`src/rtl/ifetch.sv`:
```
// ---------------------------------------------------------------------------
// ifetch -- instruction fetch stage feeding the decode stage.
//
// Owns the program counter and issues word-aligned fetch requests to the
// instruction memory over a valid/ready handshake. Each issued request takes
// a slot in a small in-order queue. The slot is filled when its response
// returns. The oldest filled slot is presented to decode as {pc, instr}.
// A redirect flushes the queue and restarts fetch at a new PC. Responses
// that are still in flight at that moment are counted in `drop` and
// discarded when they arrive.
//
// Parameters:
//   RESET_PC  first PC fetched after reset (word aligned)
//   DEPTH     queue slots (power of two, 2..8); bounds the number of
//             outstanding plus buffered fetches
//
// Ports:
//   i_clk             clock, all state changes on the rising edge
//   i_rst_n           synchronous active-low reset
//   o_imem_req_valid  fetch request valid
//   i_imem_req_ready  memory accepts the request this cycle
//   o_imem_req_addr   fetch address (current PC)
//   i_imem_rsp_valid  in-order response valid, always accepted
//   i_imem_rsp_data   fetched instruction word
//   i_redirect        flush and restart fetch at i_redirect_pc
//   i_redirect_pc     new PC, bits [1:0] ignored
//   o_if_valid        head entry valid toward decode
//   i_if_ready        decode accepts the head entry
//   o_if_pc           PC of the head entry
//   o_if_instr        instruction of the head entry
// ---------------------------------------------------------------------------
module ifetch #(
    parameter logic [31:0] RESET_PC = 32'h0000_0000,
    parameter int          DEPTH    = 2
) (
    input  logic        i_clk,
    input  logic        i_rst_n,
    output logic        o_imem_req_valid,
    input  logic        i_imem_req_ready,
    output logic [31:0] o_imem_req_addr,
    input  logic        i_imem_rsp_valid,
    input  logic [31:0] i_imem_rsp_data,
    input  logic        i_redirect,
    input  logic [31:0] i_redirect_pc,
    output logic        o_if_valid,
    input  logic        i_if_ready,
    output logic [31:0] o_if_pc,
    output logic [31:0] o_if_instr
);

    localparam int            PW      = $clog2(DEPTH);
    localparam int            CW      = $clog2(DEPTH) + 1;
    localparam logic [CW-1:0] DEPTH_C = CW'(DEPTH);

    // Control state
    logic [31:0]      pc;
    logic [DEPTH-1:0] q_filled;
    logic [PW-1:0]    head;
    logic [PW-1:0]    tail;
    logic [PW-1:0]    fill_ptr;
    logic [CW-1:0]    used;      // allocated slots, filled or not
    logic [CW-1:0]    unfilled;  // allocated slots still waiting for data
    logic [CW-1:0]    drop;      // stale responses still to be discarded

    // Data storage (not reset; only read when the slot is marked filled)
    logic [31:0] q_pc    [DEPTH];
    logic [31:0] q_instr [DEPTH];

    logic          req_valid;
    logic          if_valid;
    logic          do_pop;
    logic          do_alloc;
    logic          rsp_fill;
    logic          rsp_drop;
    logic [CW:0]   budget;
    logic [CW-1:0] inflight;
    logic [CW-1:0] redirect_drop;
    logic          unused_pc_bits;

    // Slots in use plus stale responses still owed. This uses the occupancy
    // before any pop, so i_if_ready has no path to o_imem_req_valid.
    assign budget    = {1'b0, used} + {1'b0, drop};
    assign req_valid = i_rst_n && !i_redirect && (budget < {1'b0, DEPTH_C});
    assign do_alloc  = req_valid && i_imem_req_ready;

    assign if_valid  = i_rst_n && q_filled[head];
    assign do_pop    = if_valid && i_if_ready;

    // While stale responses are owed they are consumed first. A response
    // with nothing outstanding is a protocol error and is ignored.
    assign rsp_drop  = i_imem_rsp_valid && (drop != '0);
    assign rsp_fill  = i_imem_rsp_valid && (drop == '0) && (unfilled != '0);

    // On a redirect, every request still in flight becomes a stale response.
    // A response arriving in the same cycle has already come back, so it
    // is not counted.
    assign inflight      = drop + unfilled;
    assign redirect_drop = inflight - CW'(i_imem_rsp_valid && (inflight != '0));

    assign unused_pc_bits = ^i_redirect_pc[1:0];

    always_ff @(posedge i_clk) begin
        if (!i_rst_n) begin
            pc       <= RESET_PC;
            q_filled <= '0;
            head     <= '0;
            tail     <= '0;
            fill_ptr <= '0;
            used     <= '0;
            unfilled <= '0;
            drop     <= '0;
        end else if (i_redirect) begin
            // A redirect overrides any pop, fill or allocation in the same cycle
            pc       <= {i_redirect_pc[31:2], 2'b00};
            q_filled <= '0;
            head     <= '0;
            tail     <= '0;
            fill_ptr <= '0;
            used     <= '0;
            unfilled <= '0;
            drop     <= redirect_drop;
        end else begin
            // Pop, allocate and fill always touch different slots. The head
            // is filled, the fill target is unfilled, and an allocation
            // needs a free slot.
            if (do_pop) begin
                q_filled[head] <= 1'b0;
                head           <= head + PW'(1);
            end
            if (do_alloc) begin
                tail <= tail + PW'(1);
                pc   <= pc + 32'd4;
            end
            if (rsp_fill) begin
                q_filled[fill_ptr] <= 1'b1;
                fill_ptr           <= fill_ptr + PW'(1);
            end
            if (rsp_drop) begin
                drop <= drop - CW'(1);
            end
            used     <= used + CW'(do_alloc) - CW'(do_pop);
            unfilled <= unfilled + CW'(do_alloc) - CW'(rsp_fill);
        end
    end

    always_ff @(posedge i_clk) begin
        if (do_alloc) begin
            q_pc[tail] <= pc;
        end
        if (rsp_fill) begin
            q_instr[fill_ptr] <= i_imem_rsp_data;
        end
    end

    assign o_imem_req_valid = req_valid;
    assign o_imem_req_addr  = pc;
    assign o_if_valid       = if_valid;
    // Zero when the head is not valid, so the outputs read 0 after reset
    // even though the storage itself is not cleared.
    assign o_if_pc          = if_valid ? q_pc[head]    : 32'h0;
    assign o_if_instr       = if_valid ? q_instr[head] : 32'h0;

endmodule

```
`config.mk`:
```
export PLATFORM = asap7
export DESIGN_NAME = ifetch
export DESIGN_NICKNAME = d
export VERILOG_FILES = /design/src/rtl/ifetch.sv
export SDC_FILE = /design/constraint.sdc
export NUM_CORES = 1
export LEC_CHECK = 0
export BUFFER_PORTS_ARGS = -buffer_cell BUFx2_ASAP7_75t_R
export CAP_MARGIN = 20
export CORE_AREA = 1 1 18.8 19
export CORNER = WC
export CTS_BUF_LIST = BUFx2_ASAP7_75t_R
export DETAILED_ROUTE_END_ITERATION = 16
export DIE_AREA = 0 0 19.8 20
export GPL_TIMING_DRIVEN = 0
export PLACE_DENSITY = 0.67
export SLEW_MARGIN = 5
export SYNTH_ARGS = -nofsm -noshare
export SYNTH_HDL_FRONTEND = slang
export SYNTH_SLANG_ARGS = --single-unit
```
`constraint.sdc`:
```
# times in ps, capacitances in fF
create_clock -name i_clk -period 1100 [get_ports i_clk]
set_input_delay 330 -clock i_clk [delete_from_list [all_inputs] [get_ports i_clk]]
set_output_delay 330 -clock i_clk [all_outputs]
set_load 0.5 [all_outputs]
```
==> results of run 1 <==
[critical path, delay by kind of cell]
kind | cells | cell delay [ps]
buffers and inverters | 5 | 210
AOI/OAI and AO/OA | 2 | 134
[Yosys cell counts, drive strengths merged]
cell / n / share of area [%]
AO221: 2 / 0.23
OR4: 14 / 1.2
BUF: 151 / 8.9
AO32: 16 / 1.5
AND4: 4 / 0.33
DFFHQN: 166 / 39
XOR2: 2 / 0.26
OA211: 74 / 7.0
OA21: 100 / 8.2
OAI21: 8 / 0.75
AOI21: 3 / 0.28
AO21: 80 / 5.6
AND2: 46 / 3.2
OR2: 7 / 0.49
OR3: 42 / 3.0
NOR2: 53 / 3.7
OA31: 1 / 0.18
TIELO: 1 / 0.035
OR5: 6 / 0.56
AND3: 17 / 1.2
AO22: 7 / 0.74
AND5: 1 / 0.094
INV: 107 / 3.8
NAND3: 1 / 0.13
NOR3: 5 / 0.65
NAND2: 106 / 7.5
XNOR2: 6 / 0.79
AOI211: 5 / 0.70
[per-layer routing]
metal / routed length [um] / vias up / share of wire, %
M3: 1352 / 569 / 46
M5: 57 / 0 / 1.9
M7: 0 / - / 0
M1: - / 3743 / -
M4: 317 / 88 / 11
M6: 0 / 0 / 0
M2: 1217 / 5189 / 41
[path summary, 6_finish.rpt]
path,startpoint,to,slack [ps],depth (start not counted)
worst max-delay path,i_rst_n,o_if_instr[2],91,7
worst min-delay path,o_imem_req_addr[6]$_SDFFE_PN0P_,o_imem_req_addr[6]$_SDFFE_PN0P_,93,1
worst max register to register,o_imem_req_addr[2]$_SDFFE_PN0P_,o_imem_req_addr[30]$_SDFFE_PN0P_,569,7
worst min register to register,o_imem_req_addr[6]$_SDFFE_PN0P_,o_imem_req_addr[6]$_SDFFE_PN0P_,93,1
[placed cells by master (no fill, tap or decap), drive strengths merged]
cell type and n:
AO221 2, NOR2 53, AND2 46, OR2 7
AND5 1, AO22 7, OR4 14, AND4 4
BUF 328, AOI21 3, OA21 100, NAND2 106
AND3 17, XOR2 2, OA31 1, NOR3 5
OA211 74, AO32 16, OR3 42, XNOR2 6
INV 119, TIELO 4, AO21 80, CKINVDC 2
AOI211 5, OR5 6, NAND3 1, OAI21 8
DFFHQN 166
[registers in the layout, summed over array words and instances, names as in the netlist, named ones only]
name,cells
head,1
q_filled,2
tail,1
fill_ptr,1
o_imem_req_addr,30
unfilled,2
used,2
q_pc,60
drop,2
q_instr,64
[report_power, final]
part	switching [uW]	total (uW)	internal, uW
registers	19.0	204	184
clock network	54.5	73.7	19.2
logic	29.6	78.5	47.6
[metrics by stage]
| stage | worst slack, ps | area [um2] | instances |
|---|---|---|---|
| finish | 91.07 | 142.7 | 1357 |
| global route | 77.68 | 142.7 | 1357 |
| CTS | 90.76 | 142.7 | 1357 |
| detailed placement | 91.76 | 139.7 | 1325 |
| global placement | 92.87 | 139.7 | 1325 |
| floorplan | 159.7 | 124.3 | 1034 |
[final cells by class]
type,count,area (um2),area share [%]
Buffer,151,11.10,7.776
Clock buffer,18,1.312,0.9196
Clock inverter,14,1.648,1.155
Inverter,107,4.695,3.290
Multi-Input combinational cell,606,59.92,41.99
Sequential cell,166,48.41,33.92
Tap cell,132,3.849,2.697
Tie cell,4,0.1750,0.1226
Timing Repair Buffer,159,11.59,8.123
[kinds of logic after synthesis]
logic type / count (synthesis)
and+or+nand+nor: 302
DFF: 166
other: 1
buffers and inverters: 258
AOI/OAI and AO/OA: 296
xor gates and xnor gates: 8
==> metrics, run 1 <==
antenna cells 0; first-pass GRT wire length 4.499 mm; Final min period 1009 ps; MaxCap Viol Count 0; pin count of the biggest net entering global routing 17; CP max stage delay 73 ps; clock root cell BUFx2; synthesized instance count 1031; Fin Clk Skew 15.97 ps; Critical Path AT 679 ps; final setup vio count 0; die height 20 um; Hold WC Path Type reg2reg; total negative slack 0 ps; clk slew on worst S/H paths 72 ps; Pins Over Slew Limit 0; CP most frequent cell BUFx2; number of global-route vias before repair 8555; Fin Hold WS 93.44 ps; register area share after synthesis 38.99%; DP Wirelength 2.110 mm; Most Used Layer, Global Route M2; CTS resizes 0; CTS sink count 166; clock buffer count from CTS 17; Starting Density 39.22%; total power 356.3 uW; post-synthesis simple-gate area fraction 22.01%; row cnt 66; nets 1282; Total GRT Usage 8.921%; gr ovfl total 0; TritonCTS clock tree built; Die ar. 396.0 um2; synth-to-layout area growth 14.92%; post-synthesis area per instance 0.1204 um2; port bufs 159; largest fanout on the critical path 10; layout cell share with drive strength beyond 1 47.27%; Worst-Skew Late Latency 139 ps; VDD IR max 0.0006369 V; critical path cell sequence BUFx2 > OA211x2 > BUFx2 > BUFx2 > OA211x2 > BUFx2 > BUFx2; RSZ-0062 raised after global routing no; slew margin rel. 67.78%; complex-gate fraction of the synthesized area 25.21%; GR Util M2 22.09%; drt total wl 2.943 mm; fmax 991.2 MHz; Startpoint Class input port; GR Layer Usage M4 2.836%; Residual DRC 0; H-tree depth 4; Max clock buf depth 2; I/O pin cnt 168; Final ANT Viol Nets 0; status finished clean; Post-Syn Area 124.2 um2; first drt pass iteration count 3; WL per Instance 2.169 um; Pwr Density 2497 nW/um2; unique cell type count in the Yosys netlist 33; M3 GRT Util 17.01%; LEAKAGE 1.935 uW; Core Area 316.6 um2; Layout fillers 1765; Post-CTS Repair Setup Buffers 0; Final Cycle Share 91.72%; gpl congestion 0.5635; CP max stage cell OA211x2; final hold vios 0; iteration-0 DRC count of the detailed router 208; critical path class in2out; endpoint class of the critical path output port; post-synthesis adder-cell area fraction 0%; Slew @ Worst Pin 103.1 ps; total number of vias 9589; WP data required 770 ps; die width 19.80 um; Yosys warning count 1; fin util 45.07%; # hold bufs at CTS 0; flops & latches, synth 166; drt via density 7.066; XOR/XNOR share of the synthesized area 1.045%; largest family of logic cells by synthesized area compound AO/OA/AOI/OAI gates
(Power assumes the default switching activity.)
==> run 2, diff against run 1 <==
--- a/config.mk
+++ b/config.mk
@@ -13,7 +13,6 @@
 export DETAILED_ROUTE_END_ITERATION = 16
 export DIE_AREA = 0 0 19.8 20
 export GPL_TIMING_DRIVEN = 0
-export PLACE_DENSITY = 0.67
 export SLEW_MARGIN = 5
 export SYNTH_ARGS = -nofsm -noshare
 export SYNTH_HDL_FRONTEND = slang
==> run 2 against run 1 <==
Effect of this change:
- non-clock buffer count unchanged
- first-iteration DRC count decreased by 25%
- total power decreased by 0.32%
- worst hold slack got worse by 3.3 ps
- flip-flop and latch count unchanged
- global-route usage increased by 0.072 points
- clock power decreased by 1%
- clock skew decreased by 2.9 ps
- critical path type unchanged
- critical endpoint unchanged
- largest cell class unchanged
- largest power group unchanged
- highest routed layer unchanged
==> metrics, run 2 (same netlist as run 1, synthesis figures left out) <==
first drt pass iteration count 4; clock buffer count from CTS 17; slew margin rel. 68.22%; sw power 102.7 uW; total negative slack 0 ps; iteration-0 DRC count of the detailed router 155; antenna cells 0; VDD IR max 0.0006424 V; gpl congestion 0.5456; Hold WC Path Type reg2reg; Total GRT Usage 8.993%; row cnt 66; Critical Path AT 682 ps; max FFs per register 64; Post-CTS Repair Setup Buffers 0; number of global-route vias before repair 8574; H-tree depth 4; Fin Clk Skew 13.03 ps; die height 20 um; Reg with most FFs q_instr; final hold vios 0; WL per Instance 2.188 um; MaxCap Viol Count 0; Residual DRC 0; drt via density 7.019; status finished clean; Layout fillers 1757; drt total wl 2.969 mm; CTS resizes 0; nets 1282; LEAKAGE 1.935 uW; Comb power frac 22.1%; Slew @ Worst Pin 101.7 ps; WP data required 770 ps; Core Area 316.6 um2; clock power share 20.5%; I/O pin cnt 168; clk slew on worst S/H paths 71 ps; layout cell share with drive strength beyond 1 47.27%; P_int 250.5 uW; commonest non-fill, non-tap cell in the layout BUFx2; Net Sw Frac 28.91%; Die ar. 396.0 um2; Final min period 1012 ps; Max clock buf depth 2; endpoint class of the critical path output port; CTS sink count 166; fmax 988.3 MHz; synth-to-layout area growth 14.77%; final setup vio count 0; Final Cycle Share 91.98%; Startpoint Class input port; Worst-Skew Late Latency 137 ps; critical path class in2out; port bufs 159; most frequent cells in the layout BUFx2 (325), DFFHQNx1 (166), INVx1 (106), NAND2x1 (106), OA21x2 (100); gr ovfl total 0; first-pass GRT wire length 4.489 mm; RSZ-0062 raised after global routing no; fin util 45.01%; total number of vias 9525; Final ANT Viol Nets 0; largest fanout on the critical path 10; clock root cell BUFx2; pin count of the biggest net entering global routing 17; Seq pwr share 57.4%; Pins Over Slew Limit 0; Pwr Density 2492 nW/um2; die width 19.80 um; DP Wirelength 2.113 mm; TritonCTS clock tree built; Starting Density 39.22%; # hold bufs at CTS 0
## run 2: worst paths after layout
path,startpoint,end,slack (ps),cells past startpoint
setup / recovery,i_rst_n,o_if_instr[2],88,7
hold / removal,o_imem_req_addr[6]$_SDFFE_PN0P_,o_imem_req_addr[6]$_SDFFE_PN0P_,90,1
setup reg to reg,o_imem_req_addr[2]$_SDFFE_PN0P_,o_imem_req_addr[30]$_SDFFE_PN0P_,568,7
hold reg to reg,o_imem_req_addr[6]$_SDFFE_PN0P_,o_imem_req_addr[6]$_SDFFE_PN0P_,90,1
## run 2: layer usage
layer  track usage (%)  wire length, um
M7                   0                0
M6                   0                0
M5               1.963               73
M4               2.915              295
M3               16.80             1341
M2               22.35             1259
## run 2: area by class of cell
type / count / area, um2 / share of cell area (%)
multi-input combinational: 606 / 59.92 / 42.05
sequential: 166 / 48.41 / 33.97
timing repair buffer: 159 / 11.59 / 8.134
buffer: 151 / 11.10 / 7.786
inverter: 107 / 4.695 / 3.294
tap: 132 / 3.849 / 2.701
clock inverter: 15 / 1.531 / 1.074
clock buffer: 17 / 1.239 / 0.8697
tie: 4 / 0.1750 / 0.1228
## run 2: through the flow
stage               instances  power, uW  hold WS (ps)  setup slack [ps]  cell area, um2
floorplan                1034      274.8         87.61             159.7           124.3
global placement         1325      287.6         92.69             91.90           139.7
detailed placement       1325      287.7         92.35             88.53           139.7
CTS                      1357      356.7         90.69             88.27           142.5
global route             1357      366.9         94.90             79.81           142.5
finish                   1357      355.1         90.17             88.19           142.5
## run 2: worst max-delay path, stage by stage
cell and delay (ps):
BUFx2 38, OA211x2 72, BUFx2 58, BUFx2 57, OA211x2 62, BUFx2 31, BUFx2 28
## run 2: power by group through the flow
| stage | clock (uW) | combinational [uW] | sequential (uW) |
|---|---|---|---|
| 2_1_floorplan | 0 | 66.5 | 208 |
| 4_1_cts | 74.2 | 78.5 | 204 |
| 3_3_place_gp | 0 | 77.6 | 210 |
| 3_5_place_dp | 0 | 77.9 | 210 |
| 5_1_grt | 78.3 | 82.9 | 206 |
| 6_report | 72.7 | 78.5 | 204 |
